## src/rtl/bcd_timer_if.sv

```systemverilog
// Control/status bundle for bcd_timer: command strobes and preset in, BCD count and status out.
interface bcd_timer_if #(
  parameter int unsigned DIGITS = 6
);
  logic                  tick;
  logic                  start;
  logic                  stop;
  logic                  load;
  logic [DIGITS*4-1:0]   load_val;
  logic                  dir;
  logic [DIGITS*4-1:0]   count;
  logic [DIGITS-1:0]     blank;
  logic                  running;
  logic                  done;

  modport master (
    output tick, start, stop, load, load_val, dir,
    input  count, blank, running, done
  );

  modport slave (
    input  tick, start, stop, load, load_val, dir,
    output count, blank, running, done
  );
endinterface

```

## src/rtl/bcd_timer.sv

```systemverilog
// Multi-digit BCD up/down timer with preset, target match and optional auto-reload.
// Define BCD_TIMER_BLANK_EN to enable the leading-zero blank mask.
module bcd_timer #(
  parameter int unsigned DIGITS = 6,
  parameter int unsigned RELOAD = 0
) (
  input  logic      clk,
  input  logic      rst,
  bcd_timer_if.slave bus
);

  localparam int unsigned W = DIGITS * 4;

  typedef enum logic [1:0] {StIdle, StRun, StDone} state_e;

  state_e         state_q, state_d;
  logic [W-1:0]   count_q, count_d;
  logic [W-1:0]   tgt_q, tgt_d;
  logic           done_q, done_d;
  // Set after a tick reaches terminal in reload mode; the next tick reloads instead of stepping.
  logic           rld_q, rld_d;

  logic [W-1:0]   clamp_val, inc_val, dec_val, step_val, term_val;
  logic           carry, borrow;

  always_comb begin
    clamp_val = bus.load_val;
    inc_val   = count_q;
    dec_val   = count_q;
    carry     = 1'b1;
    borrow    = 1'b1;
    for (int i = 0; i < int'(DIGITS); i++) begin
      if (bus.load_val[4*i +: 4] > 4'd9) clamp_val[4*i +: 4] = 4'd9;
      if (carry) begin
        if (count_q[4*i +: 4] >= 4'd9) begin
          inc_val[4*i +: 4] = 4'd0;
        end else begin
          inc_val[4*i +: 4] = count_q[4*i +: 4] + 4'd1;
          carry = 1'b0;
        end
      end
      if (borrow) begin
        if (count_q[4*i +: 4] == 4'd0) begin
          dec_val[4*i +: 4] = 4'd9;
        end else begin
          dec_val[4*i +: 4] = count_q[4*i +: 4] - 4'd1;
          borrow = 1'b0;
        end
      end
    end
    // Counting down saturates at zero rather than wrapping.
    if (count_q == '0) dec_val = '0;
    step_val = bus.dir ? inc_val : dec_val;
    term_val = bus.dir ? tgt_q : '0;
  end

  always_comb begin
    state_d = state_q;
    count_d = count_q;
    tgt_d   = tgt_q;
    done_d  = 1'b0;
    rld_d   = rld_q;
    if (bus.load) begin
      count_d = clamp_val;
      tgt_d   = clamp_val;
      state_d = StIdle;
      rld_d   = 1'b0;
    end else if (bus.stop) begin
      if (state_q == StRun) begin
        state_d = StIdle;
        rld_d   = 1'b0;
      end
    end else if (bus.start) begin
      if (state_q != StRun) begin
        state_d = StRun;
        rld_d   = 1'b0;
      end
    end else if (bus.tick && state_q == StRun) begin
      if (RELOAD != 0 && rld_q) begin
        count_d = bus.dir ? '0 : tgt_q;
        rld_d   = 1'b0;
      end else begin
        count_d = step_val;
        if (step_val == term_val) begin
          done_d = 1'b1;
          if (RELOAD != 0) rld_d = 1'b1;
          else             state_d = StDone;
        end
      end
    end
  end

  always_ff @(posedge clk or negedge rst) begin
    if (!rst) begin
      state_q <= StIdle;
      count_q <= '0;
      tgt_q   <= '0;
      done_q  <= 1'b0;
      rld_q   <= 1'b0;
    end else begin
      state_q <= state_d;
      count_q <= count_d;
      tgt_q   <= tgt_d;
      done_q  <= done_d;
      rld_q   <= rld_d;
    end
  end

  assign bus.count   = count_q;
  assign bus.running = (state_q == StRun);
  assign bus.done    = done_q;

`ifdef BCD_TIMER_BLANK_EN
  // Digit 0 always shows so that a zero count still displays "0".
  logic hi_zero;
  always_comb begin
    bus.blank = '0;
    hi_zero   = 1'b1;
    for (int i = int'(DIGITS) - 1; i >= 1; i--) begin
      hi_zero      = hi_zero & (count_q[4*i +: 4] == 4'd0);
      bus.blank[i] = hi_zero;
    end
  end
`else
  assign bus.blank = '0;
`endif

endmodule

```

## src/flat_wrapper.sv

```systemverilog
// flat-port wrapper written by rule: the top's interface ports become plain ports
module bcd_timer_flat 
#(
  parameter int unsigned DIGITS = 6,
  parameter int unsigned RELOAD = 0
)
  (clk, rst, bus_tick, bus_start, bus_stop, bus_load, bus_load_val, bus_dir, bus_count, bus_blank, bus_running, bus_done);
  bcd_timer_if #(.DIGITS(DIGITS)) bus_i ();
  input  logic clk;
  input  logic rst;
  input wire logic [$bits(bus_i.tick)-1:0] bus_tick;
  input wire logic [$bits(bus_i.start)-1:0] bus_start;
  input wire logic [$bits(bus_i.stop)-1:0] bus_stop;
  input wire logic [$bits(bus_i.load)-1:0] bus_load;
  input wire logic [$bits(bus_i.load_val)-1:0] bus_load_val;
  input wire logic [$bits(bus_i.dir)-1:0] bus_dir;
  output wire logic [$bits(bus_i.count)-1:0] bus_count;
  output wire logic [$bits(bus_i.blank)-1:0] bus_blank;
  output wire logic [$bits(bus_i.running)-1:0] bus_running;
  output wire logic [$bits(bus_i.done)-1:0] bus_done;
  assign bus_i.tick = bus_tick;
  assign bus_i.start = bus_start;
  assign bus_i.stop = bus_stop;
  assign bus_i.load = bus_load;
  assign bus_i.load_val = bus_load_val;
  assign bus_i.dir = bus_dir;
  assign bus_count = bus_i.count;
  assign bus_blank = bus_i.blank;
  assign bus_running = bus_i.running;
  assign bus_done = bus_i.done;
  bcd_timer #(.DIGITS(DIGITS), .RELOAD(RELOAD)) u_core (.clk(clk), .rst(rst), .bus(bus_i));
endmodule
```

## config.mk

```make
export PLATFORM = ihp-sg13g2
export DESIGN_NAME = bcd_timer_flat
export DESIGN_NICKNAME = d
export VERILOG_FILES = /design/src/rtl/bcd_timer_if.sv /design/src/rtl/bcd_timer.sv /design/src/flat_wrapper.sv
export SDC_FILE = /design/constraint.sdc
export NUM_CORES = 1
export LEC_CHECK = 0
export BUFFER_PORTS_ARGS = -buffer_cell sg13g2_buf_2
export CAP_MARGIN = 25
export CORE_ASPECT_RATIO = 2
export CORE_MARGIN = 35
export CORE_UTILIZATION = 30
export CTS_CLUSTER_DIAMETER = 40
export DETAILED_ROUTE_END_ITERATION = 6
export PLACE_DENSITY = 0.53
export SETUP_SLACK_MARGIN = 0.2
export SLEW_MARGIN = 10
export SYNTH_ARGS = -nofsm -noshare
export SYNTH_HDL_FRONTEND = slang
export SYNTH_SLANG_ARGS = --single-unit
```

## constraint.sdc

```tcl
create_clock -name clk -period 5.6 [get_ports clk]
set_input_delay 1.4 -clock clk [delete_from_list [all_inputs] [get_ports clk]]
set_output_delay 1.4 -clock clk [all_outputs]
set_load 0.01 [all_outputs]
```

* After elaboration in Yosys (flattened, before gate mapping) *
Cells that the tools add are included.

storage, ports and cells
  output and inout port bits = 32
  logic and storage cells = 113
  bits of input ports = 31
  register bits = 51

cells by class
  order comparisons = 12
  muxes and demuxes = 65
  add/subtract/negate cells = 12
  reductions and logical operators = 13
  equal/unequal tests = 7

operators with widths
  operator                                                            count
  24-bit 2-to-1 mux                                                   7
  4-bit 2-to-1 mux                                                    28
  4-bit by 1-bit adder with 4-bit output, second input constant       6
  24-bit == test                                                      1
  4-bit greater-or-equal comparator, second input constant            6
  4-bit greater-than comparator, second input constant                6
  24-bit zero test                                                    1
  4-bit zero test                                                     6
  4-bit by 1-bit subtractor with 4-bit output, second input constant  6
  1-bit 2-to-1 mux                                                    23
  2-bit 2-to-1 mux                                                    7
  4-bit nonzero test                                                  2
  2-bit by 1-bit != test with 1-bit output, second input constant     3
  4-bit by 1-bit != test with 1-bit output, second input constant     1
  4-bit AND reduction                                                 1
  3-bit by 1-bit != test with 1-bit output, second input constant     1
  3-bit AND reduction                                                 1
  2-bit by 1-bit == test with 1-bit output, second input constant     1
  2-bit nonzero test                                                  1
  1-bit logical AND                                                   1

* Depth between registers and ports, before layout *
Gate-level depths: netlist of the first run.

  depth in word-level cells = 15
  depth in mapped cells = 13
  mapped depth without buffers = 9

* Least setup slack after synthesis of the first run *
Ideal clock, no wire load.

  path kind = in2reg
  start = input bus_dir
  end = register u_core.state_q[1]
  stages = 10
  arrival time = 2,783 ps
  library setup time = 117 ps
  path slack = 2,699 ps
  data required time = 5,483 ps
  path through = buf_1 buf_1 a21o_1 a221oi_1 and4_1 nand4_1 nor4_2 nand4_1 nor4_2 a21o_1

on the way
  word-level cells in the longest chain between the ends = 4
  elaborated cells between the ends (all ways) = 5

ends and longest elaborated chain
  item                                         line                              text
  start: declaration                           flat_wrapper.sv:16                input wire logic [$bits(bus_i.dir)-1:0] bus_dir;
  24-bit 2-to-1 mux, on equally long branches  bcd_timer.sv:53, bcd_timer.sv:54
  24-bit == test *                             bcd_timer.sv:84                   if (step_val == term_val) begin
  4-bit nonzero test (no line) *               n/a
  4-bit AND reduction (no line) *              n/a
  end signal: assignment                       bcd_timer.sv:95                   state_q <= StIdle;
  end signal: assignment                       bcd_timer.sv:101                  state_q <= state_d;
  end: declaration                             bcd_timer.sv:16                   state_e state_q, state_d;

Mark *: on every way between the ends. The rest lies on a longest branch, timed or not.
A chain may end at the register's enable or synchronous reset.

* Final worst setup path of the first run *
Same ends and word-level chain as after synthesis.

==> flow_metrics.py, run 1 <==
metrics = {
    "sta": {
        "fmaxAchievable_mhz": 299.8,
        "slew-limit-headroom_pct": 73.74,
        "min_period_ns": 3.336,
        "post-route-period-util_pct": 59.57,
        "finalSetupViolCount": 0,
        "final_hold_viol_count": 0,
        "clock_skew_ns": 0.004810,
        "maxSlewViolCount": 0,
        "rsz0062_at_grt": "no",
        "worstMarginPinSlew_ns": 0.6584,
        "setup_tns_ns": 0,
        "drv_fanout": 0,
        "worst_hold_slack_ns": 0.3401,
        "worst_slack_ns": 2.264,
    },
    "die": {
        "start_util_pct": 30.83,
        "io_pins": 63,
        "die_h_um": 317.7,
        "die_w_um": 193.8,
        "dieArea_um2": 61570,
        "rows": 64,
        "coreArea_um2": 29840,
        "tap_cells": 0,
    },
    "synth": {
        "synth.distinct_cells": 35,
        "synthesis.area_um2": 9201,
        "avgSynthCellArea_um2": 12.54,
        "yosysSeqAreaShare_pct": 27.16,
        "synth_compound_area_share_pct": 22.14,
        "synth_simple_gate_area_share_pct": 35.14,
        "ys_seq_elements": 51,
        "synth_xor_area_share_pct": 0.3155,
        "syn_inst": 734,
        "synth_warnings": 1,
        "synth_comb_area_leader": "simple AND/OR/NAND/NOR gates",
        "synth.area.mux_share_pct": 5.384,
        "synth_flop_cell": "dfrbpq_1",
    },
    "cells_and_area": {
        "layout-drive-gt1-share_pct": 9.236,
        "antenna_cells": 0,
        "nNetsFinal": 840,
        "fill_cells": 2147,
        "area_growth_pct": 7.454,
        "finish.instance_area_um2": 9887,
    },
    "grt": {
        "grt_pass1_vias": 5733,
        "grt_max_degree": 9,
        "grt_first_pass_wirelength_um": 44560,
        "antenna_found_initial": 0,
        "grt_util_all_layers_pct": 6.618,
        "globalRoute.totalOverflow": 0,
    },
    "setup_path": {
        "cp-endpoint": "u_core.state_q[1]",
        "cp_common_cell": "nand4_1",
        "r2r-end": "u_core.state_q[1]",
        "reg2reg_slack_ns": 2.83,
        "max_stage_delay_ns": 0.25,
        "reg2reg_depth": 12,
        "critPathMaxFanout": 8,
        "cp-startpoint": "bus_dir",
        "crit_slowest_cell": "buf_1",
        "arrival_ns": 3.41,
        "cp-end-kind": "flip-flop",
        "crit_chain": "buf_2 -> inv_1 -> buf_1 -> buf_1 -> nand4_1 -> a221oi_1 -> nand4_1 -> nor4_2 -> nand4_1 -> nor4_2 -> a21o_1",
        "required_ns": 5.67,
        "start_kind": "primary input",
        "critPathKind": "primary input to flip-flop",
        "r2r_start": "u_core.bus.count[7]",
    },
    "power_and_ir_drop": {
        "switchingPower_w": 0.0003473,
        "p_comb_share_pct": 30.1,
        "p_seq_share_pct": 50.3,
        "power_w": 0.001116,
        "swShare_pct": 31.14,
        "p_int_w": 0.0007670,
        "leakagePower_nw": 1250,
        "vdd_drop_max_v": 0.001595,
        "p_clk_share_pct": 19.7,
        "power_density_nw_per_um2": 112.8,
    },
    "cts": {
        "cts_setup_buffers": 0,
        "numCtsBuffers": 9,
        "post_cts_resized": 0,
        "path_clk_slew_ns": 0.03,
        "clk_latency_ns": 0.19,
        "cts.path.max_buffers": 2,
        "clock-sinks": 51,
        "hold_buffers": 0,
        "cts_max_level": 3,
        "cts_tree": "built",
        "root_buffer": "buf_8",
    },
    "place": {
        "place_area_um2": 9647,
        "globalplace.congestion": 0.5660,
        "dp_slack_ns": 2.109,
        "port_buffers": 56,
        "hpwl_um": 25900,
    },
    "run": {
        "maxCapViolCount": 0,
    },
    "routing": {
        "post_drt_wl_per_cell_um": 37.89,
        "via_per_inst": 7.688,
        "ant_nets": 0,
        "initialDrtViolationCount": 504,
        "drc": 0,
        "vias": 6243,
        "routed_wl_um": 30760,
        "dr.pass1.iters": 5,
    },
    "hold_path": {
        "hp-class": "flip-flop to flip-flop",
    },
    "run_status": {
        "outcome": "completed",
    },
}
[power groups by stage]
| stage | sequential (W) | combinational [W] | clock [W] |
|---|---|---|---|
| final | 0.000561 | 0.000335 | 0.000220 |
| after global routing | 0.000565 | 0.000369 | 0.000238 |
| after CTS | 0.000561 | 0.000333 | 0.000224 |
| after detailed placement | 0.000565 | 0.000331 | 0 |
| after global placement | 0.000565 | 0.000335 | 0 |
| after floorplan | 0.000551 | 0.000225 | 0 |
[state kept, by name, summed over array words and instances, names as in the netlist]
signal / count
u_core.bus.count: 24
u_core.tgt_q: 24
u_core.bus.done: 1
u_core.state_q: 2
[logic make-up (layout without fill, tap and decap cells)]
family                 Yosys count  count (layout)
AO/OA/AOI/OAI                  192             192
XOR/XNOR                         2               2
buffers and inverters          118             191
flip-flops                      51              51
multiplexers                    24              24
other                            1               6
AND/OR/NAND/NOR                346             346
[worst max-delay path: cells and delay by family]
family / cells / cell delay, ns
AO/OA/AOI/OAI: 2 / 0.35
buffers and inverters: 4 / 0.67
AND/OR/NAND/NOR: 5 / 0.98
[placed cells by master, fill, tap and decap left out, drive strengths merged]
cell	instances
or2	10
nand2	60
a221oi	34
or3	7
xor2	2
nor2b	15
buf	143
a21o	19
a22oi	23
nand2b	10
mux2	21
a21oi	50
nor4	30
tielo	6
o21ai	66
or4	7
dfrbpq	51
and4	7
nand3	30
and2	18
nand3b	6
nor3	34
and3	8
nor2	72
inv	48
mux4	3
nand4	32
[worst min path at each step]
stage / startpoint / to / slack (ns) / cells past startpoint
final: u_core.state_q[0] / u_core.state_q[0] / 0.34 / 2
after global routing: u_core.tgt_q[0] / u_core.tgt_q[0] / 0.36 / 2
after CTS: u_core.state_q[0] / u_core.state_q[0] / 0.34 / 2
after detailed placement: u_core.tgt_q[0] / u_core.tgt_q[0] / 0.33 / 2
after global placement: u_core.state_q[0] / u_core.state_q[0] / 0.32 / 2
after floorplan: u_core.tgt_q[9] / u_core.tgt_q[9] / 0.28 / 2
[cell usage after synthesis, types with 8 or more instances]
library cell | number | area share, %
a21o_1 | 19 | 2.6
a21oi_1 | 50 | 4.9
a221oi_1 | 34 | 5.4
a22oi_1 | 23 | 2.7
and2_1 | 18 | 1.8
buf_1 | 62 | 4.9
buf_2 | 8 | 0.79
dfrbpq_1 | 51 | 27
inv_1 | 43 | 2.5
mux2_1 | 21 | 4.1
nand2_1 | 60 | 4.7
nand2b_1 | 10 | 0.99
nand3_1 | 30 | 3.0
nand4_1 | 32 | 3.8
nor2_1 | 71 | 5.6
nor2b_1 | 15 | 1.5
nor3_1 | 31 | 3.1
nor4_1 | 26 | 3.1
o21ai_1 | 66 | 6.5
or2_1 | 10 | 0.99
[per-stage QoR]
step	cells	util, %
finish	812	33.13
global route	812	33.13
CTS	812	33.13
detailed placement	798	32.33
global placement	798	32.33
floorplan	739	-
[cell type report]
| class | instances | area [um^2] | share of cell area (%) |
|---|---|---|---|
| clock buffers | 9 | 212.3 | 2.147 |
| tie cells | 6 | 43.55 | 0.4404 |
| flip-flops and latches | 51 | 2498 | 25.27 |
| multi-input cells | 564 | 5795 | 58.62 |
| clock inverters | 5 | 27.22 | 0.2753 |
| repair buffers | 134 | 1076 | 10.88 |
| inverters | 43 | 234.1 | 2.367 |
[per-layer routing]
metal / routed length [um] / track usage (%)
Metal2: 15900 / 18.41
Metal3: 10540 / 7.662
Metal4: 4311 / 1.547
Metal5: 6 / 0
(Power assumes the default switching activity.)
==> run 2: changes to the inputs <==
- ABC_AREA: not set -> 1
- PLACE_DENSITY: 0.53 -> 0.54
- clock period: 5.6 -> 3.1 ns (I/O delays scaled with it)
==> flow_metrics.py, run 2 <==
metrics = {
    "run_status": {
        "outcome": "completed",
    },
    "synth": {
        "yosys-top-cells-count": "nand2_1 (173), inv_1 (75), nand3_1 (63)",
        "yosysMostFrequentCell": "nand2_1",
        "synth_warnings": 1,
        "synth.distinct_cells": 26,
        "yosysSeqAreaShare_pct": 33.47,
        "synth_top_area_cell": "dfrbpq_1",
        "synthesis.area_um2": 7464,
        "synth_flop_cell": "dfrbpq_1",
        "syn_inst": 643,
        "avgSynthCellArea_um2": 11.61,
        "ys_seq_elements": 51,
        "synth_area_leaders": "dfrbpq_1 (33%), nand2_1 (17%), nand3_1 (7.7%), inv_1 (5.5%), o21ai_1 (4.7%)",
        "synth_top_area_share_pct": 33.47,
    },
    "routing": {
        "drc": 0,
        "vias": 4467,
        "initialDrtViolationCount": 369,
        "post_drt_wl_per_cell_um": 28.37,
        "via_per_inst": 6.204,
        "routed_wl_um": 20430,
        "dr.pass1.iters": 5,
        "ant_nets": 0,
    },
    "setup_path": {
        "crit_slowest_cell": "nand3_1",
        "reg2reg_depth": 20,
        "cp-startpoint": "u_core.bus.count[1]",
        "crit_chain": "nor2_2 -> nand3_1 -> nor3_2 -> nand3_1 -> nor3_2 -> nand3_1 -> nand2_2 -> nand2_2 -> nand2_2 -> nand2_2 -> nand2_2 -> nand2_2 -> nor2_2 -> nand2_2 -> nor2_2 -> nand2_2 -> nand2_2 -> nand2_2 -> nand2_1 -> nand2_1",
        "r2r-end": "u_core.state_q[0]",
        "max_stage_delay_ns": 0.31,
        "cp_common_cell": "nand2_2",
        "critPathKind": "flip-flop to flip-flop",
        "required_ns": 3.16,
        "reg2reg_slack_ns": 0.52,
        "critPathMaxFanout": 7,
        "arrival_ns": 2.64,
        "cp-end-kind": "flip-flop",
        "start_kind": "flip-flop",
        "r2r_start": "u_core.bus.count[1]",
    },
    "cts": {
        "path_clk_slew_ns": 0.03,
        "numCtsBuffers": 9,
        "hold_buffers": 0,
        "cts_setup_buffers": 0,
        "post_cts_resized": 0,
        "clk_latency_ns": 0.18,
        "cts_tree": "built",
        "clock-sinks": 51,
        "cts.path.max_buffers": 2,
        "root_buffer": "buf_8",
        "cts_max_level": 3,
    },
    "grt": {
        "gr-usage-metal3_pct": 6.470,
        "metal2_usage_pct": 14.81,
        "antenna_found_initial": 0,
        "grt_max_degree": 9,
        "globalRoute.totalOverflow": 0,
        "grt_util_all_layers_pct": 5.103,
        "use_metal4_pct": 0.05779,
        "grt_pass1_vias": 4175,
        "grt_first_pass_wirelength_um": 30270,
        "top_usage_layer": "Metal2",
    },
    "hold_path": {
        "hp-class": "flip-flop to flip-flop",
        "hp-start": "u_core.tgt_q[21]",
        "holdPathStages": 2,
        "hold_end": "u_core.tgt_q[21]",
    },
    "cells_and_area": {
        "area_growth_pct": 10.38,
        "final_cell_mix": "nand2_1 (173), inv_1 (80), nand3_1 (63)",
        "fill_cells": 1723,
        "nNetsFinal": 748,
        "layout-drive-gt1-share_pct": 14.44,
        "layout_commonest_cell": "nand2_1",
        "antenna_cells": 0,
    },
    "sta": {
        "rsz0062_at_grt": "no",
        "worstMarginPinSlew_ns": 0.3975,
        "post-route-period-util_pct": 83.13,
        "min_period_ns": 2.577,
        "slew-limit-headroom_pct": 84.15,
        "drv_fanout": 0,
        "finalSetupViolCount": 0,
        "worst_slack_ns": 0.5229,
        "final_hold_viol_count": 0,
        "fmaxAchievable_mhz": 388.0,
        "setup_tns_ns": 0,
        "maxSlewViolCount": 0,
        "clock_skew_ns": 0.004302,
    },
    "die": {
        "die_w_um": 181.5,
        "coreArea_um2": 24410,
        "dieArea_um2": 53200,
        "io_pins": 63,
        "start_util_pct": 30.57,
        "die_h_um": 293.1,
        "tap_cells": 0,
        "rows": 58,
    },
    "power_and_ir_drop": {
        "power_density_nw_per_um2": 219.5,
        "swShare_pct": 26.56,
        "vdd_drop_max_v": 0.008069,
        "p_comb_share_pct": 22.5,
        "leakagePower_nw": 1023,
        "p_int_w": 0.001327,
        "p_clk_share_pct": 21.8,
        "p_seq_share_pct": 55.7,
        "switchingPower_w": 0.0004804,
    },
    "place": {
        "dp_slack_ns": 0.5749,
        "globalplace.congestion": 0.5166,
        "hpwl_um": 17360,
        "port_buffers": 56,
    },
    "run": {
        "maxCapViolCount": 0,
    },
}
==> run 2: changes by cell type after synthesis, sizes merged, moves of 30 or more <==
cell	delta
a221oi	-34
buf	-45
inv	+33
nand2	+135
nand3	+33
nor4	-30
==> run 2: metal layers <==
metal | wire (um) | vias to the layer above
Metal1 | - | 2248
Metal2 | 11810 | 2067
Metal3 | 7378 | 152
Metal4 | 1243 | 0
Metal5 | 0 | -
==> run 2: area by class of cell <==
class | instances | area [um^2] | area share, %
multi-input combinational | 485 | 4300 | 52.19
sequential | 51 | 2498 | 30.32
timing repair buffer | 88 | 742.1 | 9.007
tie | 6 | 43.55 | 0.5285
clock buffer | 9 | 212.3 | 2.577
inverter | 76 | 415.5 | 5.043
clock inverter | 5 | 27.22 | 0.3303
==> run 2: kinds of logic (layout without fill, tap and decap cells) <==
group                  count (synthesis)  in the layout  share of synthesized area [%]
AND/OR/NAND/NOR                      377            377                          42.49
buffers and inverters                106            178                          8.824
AO/OA/AOI/OAI                         97             97                          12.97
flip-flops                            51             51                          33.47
XOR/XNOR                              11             11                          2.139
other                                  1              6                        0.09724
==> run 2: power by group through the flow <==
stage / Combinational, W / Clock, W / Sequential [W]
2_1_floorplan: 0.000270 / 0 / 0.00100
6_report: 0.000407 / 0.000395 / 0.00101
4_1_cts: 0.000410 / 0.000403 / 0.00101
3_5_place_dp: 0.000409 / 0 / 0.00102
5_1_grt: 0.000458 / 0.000425 / 0.00101
3_3_place_gp: 0.000407 / 0 / 0.00101
==> run 2: worst max-delay path, delay by kind of cell, from the launching register on <==
| family | cells | cell delay, ns |
|---|---|---|
| AND/OR/NAND/NOR | 20 | 2.27 |
| flip-flops | 1 | 0.21 |
==> run 2: worst max-delay path by stage <==
stage                                    to  slack (ns)  cells after the start
final                     u_core.state_q[0]        0.52                     20
after global routing      u_core.state_q[0]        0.24                     16
after CTS                 u_core.state_q[0]        0.57                     18
after detailed placement  u_core.state_q[0]        0.57                     18
after global placement    u_core.state_q[0]        0.62                     18
after floorplan           u_core.state_q[0]        0.90                     17
==> run 2: per-stage QoR <==
step           total power (W)  util [%]  area (um^2)  hold slack, ns  cells
5_1_grt               0.001897     33.75         8239          0.3037    720
2_1_floorplan         0.001271         -         7501          0.2630    648
3_5_place_dp          0.001424     32.77         8000          0.2855    706
6_report              0.001809     33.75         8239          0.2921    720
4_1_cts               0.001821     33.75         8239          0.2952    720
3_3_place_gp          0.001421     32.77         8000          0.2832    706
==> run 3: changes to the inputs <==
- clock period: 3.1 -> 2.4 ns (I/O delays scaled with it)
==> flow_metrics.py, run 3 (same netlist as run 2, synthesis figures left out) <==
metrics = {
    "routing": {
        "initialDrtViolationCount": 314,
        "dr.pass1.iters": 4,
        "drc": 0,
        "wl_metal3_um": 7862,
        "via_per_inst": 6.153,
        "wl_metal2_um": 12220,
        "routed_wl_um": 21470,
        "ant_nets": 0,
        "wl_metal4_um": 1382,
        "post_drt_wl_per_cell_um": 28.10,
        "vias": 4701,
    },
    "die": {
        "tap_cells": 0,
        "io_pins": 63,
        "dieArea_um2": 53200,
        "die_h_um": 293.1,
        "coreArea_um2": 24410,
        "die_w_um": 181.5,
        "rows": 58,
        "start_util_pct": 30.57,
    },
    "hold_path": {
        "holdPathStages": 2,
        "hp-class": "flip-flop to flip-flop",
        "hold_end": "u_core.state_q[1]",
        "hp-start": "u_core.state_q[1]",
    },
    "cts": {
        "root_buffer": "buf_8",
        "numCtsBuffers": 9,
        "cts_tree": "built",
        "clk_latency_ns": 0.19,
        "clock-sinks": 51,
        "path_clk_slew_ns": 0.03,
        "cts.path.max_buffers": 2,
        "hold_buffers": 0,
        "cts_max_level": 3,
    },
    "grt": {
        "globalRoute.totalOverflow": 0,
        "antenna_found_initial": 0,
        "grt_max_degree": 9,
        "grt_pass1_vias": 4403,
        "grt_first_pass_wirelength_um": 31750,
        "grt_util_all_layers_pct": 5.379,
    },
    "sta": {
        "worstMarginPinSlew_ns": 0.4621,
        "worst_slack_ns": 0.2038,
        "post-route-period-util_pct": 91.51,
        "rsz0062_at_grt": "yes",
        "worst_hold_slack_ns": 0.2946,
        "final_hold_viol_count": 0,
        "drv_fanout": 0,
        "fmaxAchievable_mhz": 455.3,
        "slew-limit-headroom_pct": 81.57,
        "clock_skew_ns": 0.005889,
        "min_period_ns": 2.196,
        "maxSlewViolCount": 0,
        "finalSetupViolCount": 0,
    },
    "power_and_ir_drop": {
        "vdd_drop_max_v": 0.003724,
        "leakagePower_nw": 1011,
        "power_density_nw_per_um2": 276.0,
    },
    "setup_path": {
        "required_ns": 2.47,
        "reg2reg_slack_ns": 0.20,
        "critPathKind": "flip-flop to flip-flop",
        "cp-end-kind": "flip-flop",
        "arrival_ns": 2.26,
        "start_kind": "flip-flop",
        "critPathMaxFanout": 5,
        "r2r_start": "u_core.bus.count[0]",
        "r2r-end": "u_core.state_q[0]",
        "reg2reg_depth": 21,
    },
    "place": {
        "globalplace.congestion": 0.5146,
        "hpwl_um": 18060,
        "dp_slack_ns": -0.1243,
        "port_buffers": 56,
        "place_area_um2": 8158,
    },
    "cells_and_area": {
        "finish.instance_area_um2": 8617,
        "final_cell_mix": "nand2_1 (172), inv_1 (78), buf_2 (68)",
        "ff_latch_area_um2": 2504,
        "multiInputGateArea_um2": 4315,
        "nNetsFinal": 792,
        "area_growth_pct": 15.44,
        "fill_cells": 1678,
        "layout-drive-gt1-share_pct": 16.49,
        "layout_commonest_cell": "nand2_1",
        "antenna_cells": 0,
    },
    "run_status": {
        "outcome": "completed",
    },
    "run": {
        "maxCapViolCount": 0,
    },
}
run 3: changes by cell type in the layout (fill, tap and decap cells not counted), sizes merged:
cell,delta
buf,+44
run 3: what timing repair did:
action	4_1_cts	5_1_grt
setup endpoints to repair	3	3
gates resized for setup	8	4
pin swaps	10	12
setup buffers	11	13
run 3: final cells by class:
| cell class | instances | share of cell area (%) |
|---|---|---|
| clock buffers | 9 | 2.464 |
| clock inverters | 5 | 0.3159 |
| inverters | 76 | 4.864 |
| multi-input cells | 485 | 50.07 |
| flip-flops and latches | 51 | 29.06 |
| tie cells | 6 | 0.5054 |
| repair buffers | 132 | 12.72 |
run 3: how the worst max path moves through the flow:
stage | depth (start not counted) | end | start
6_report | 21 | u_core.state_q[0] | u_core.bus.count[0]
3_3_place_gp | 19 | u_core.state_q[0] | u_core.bus.count[1]
5_1_grt | 23 | u_core.state_q[0] | u_core.bus.count[0]
3_5_place_dp | 19 | u_core.state_q[0] | u_core.bus.count[1]
2_1_floorplan | 17 | u_core.state_q[0] | bus_dir
4_1_cts | 22 | u_core.state_q[1] | u_core.bus.count[0]
run 3: metrics by stage:
stage / total power [W] / TNS (ns) / cells / util (%)
2_1_floorplan: 0.001641 / 0 / 648 / -
3_3_place_gp: 0.001845 / -0.1791 / 726 / 33.41
3_5_place_dp: 0.001851 / -0.2433 / 726 / 33.41
4_1_cts: 0.002385 / 0 / 751 / 34.84
5_1_grt: 0.002498 / 0 / 764 / 35.29
6_report: 0.002378 / 0 / 764 / 35.29
run 3: critical path, stage by stage, from the launching register on:
cell and delay [ns]:
dfrbpq_2 0.20, nor2_2 0.11, buf_2 0.11, nand3_1 0.13
nor3_2 0.12, nand3_1 0.15, nor3_2 0.14, nand3_1 0.14
buf_1 0.11, nand2_2 0.05, nand2_2 0.06, buf_4 0.10
nand2_2 0.04, nand3_1 0.09, nand2_2 0.07, nand3_1 0.11
nor2_2 0.08, nand2_2 0.08, nand2_2 0.05, nand2_2 0.05
nand2_1 0.04, nand2_1 0.04
run 3: metal layers:
metal	vias to the layer above	part of all wire [%]	global-route usage, %
Metal5	-	0.023	0
Metal4	2	6.4	0.07430
Metal3	198	37	6.934
Metal2	2167	57	15.45
Metal1	2334	-	-
run 3: where the power goes:
part           internal [W]  total [W]  switching, W
combinational      0.000216   0.000569      0.000354
clock              0.000283   0.000520      0.000237
sequential          0.00124    0.00129     0.0000516
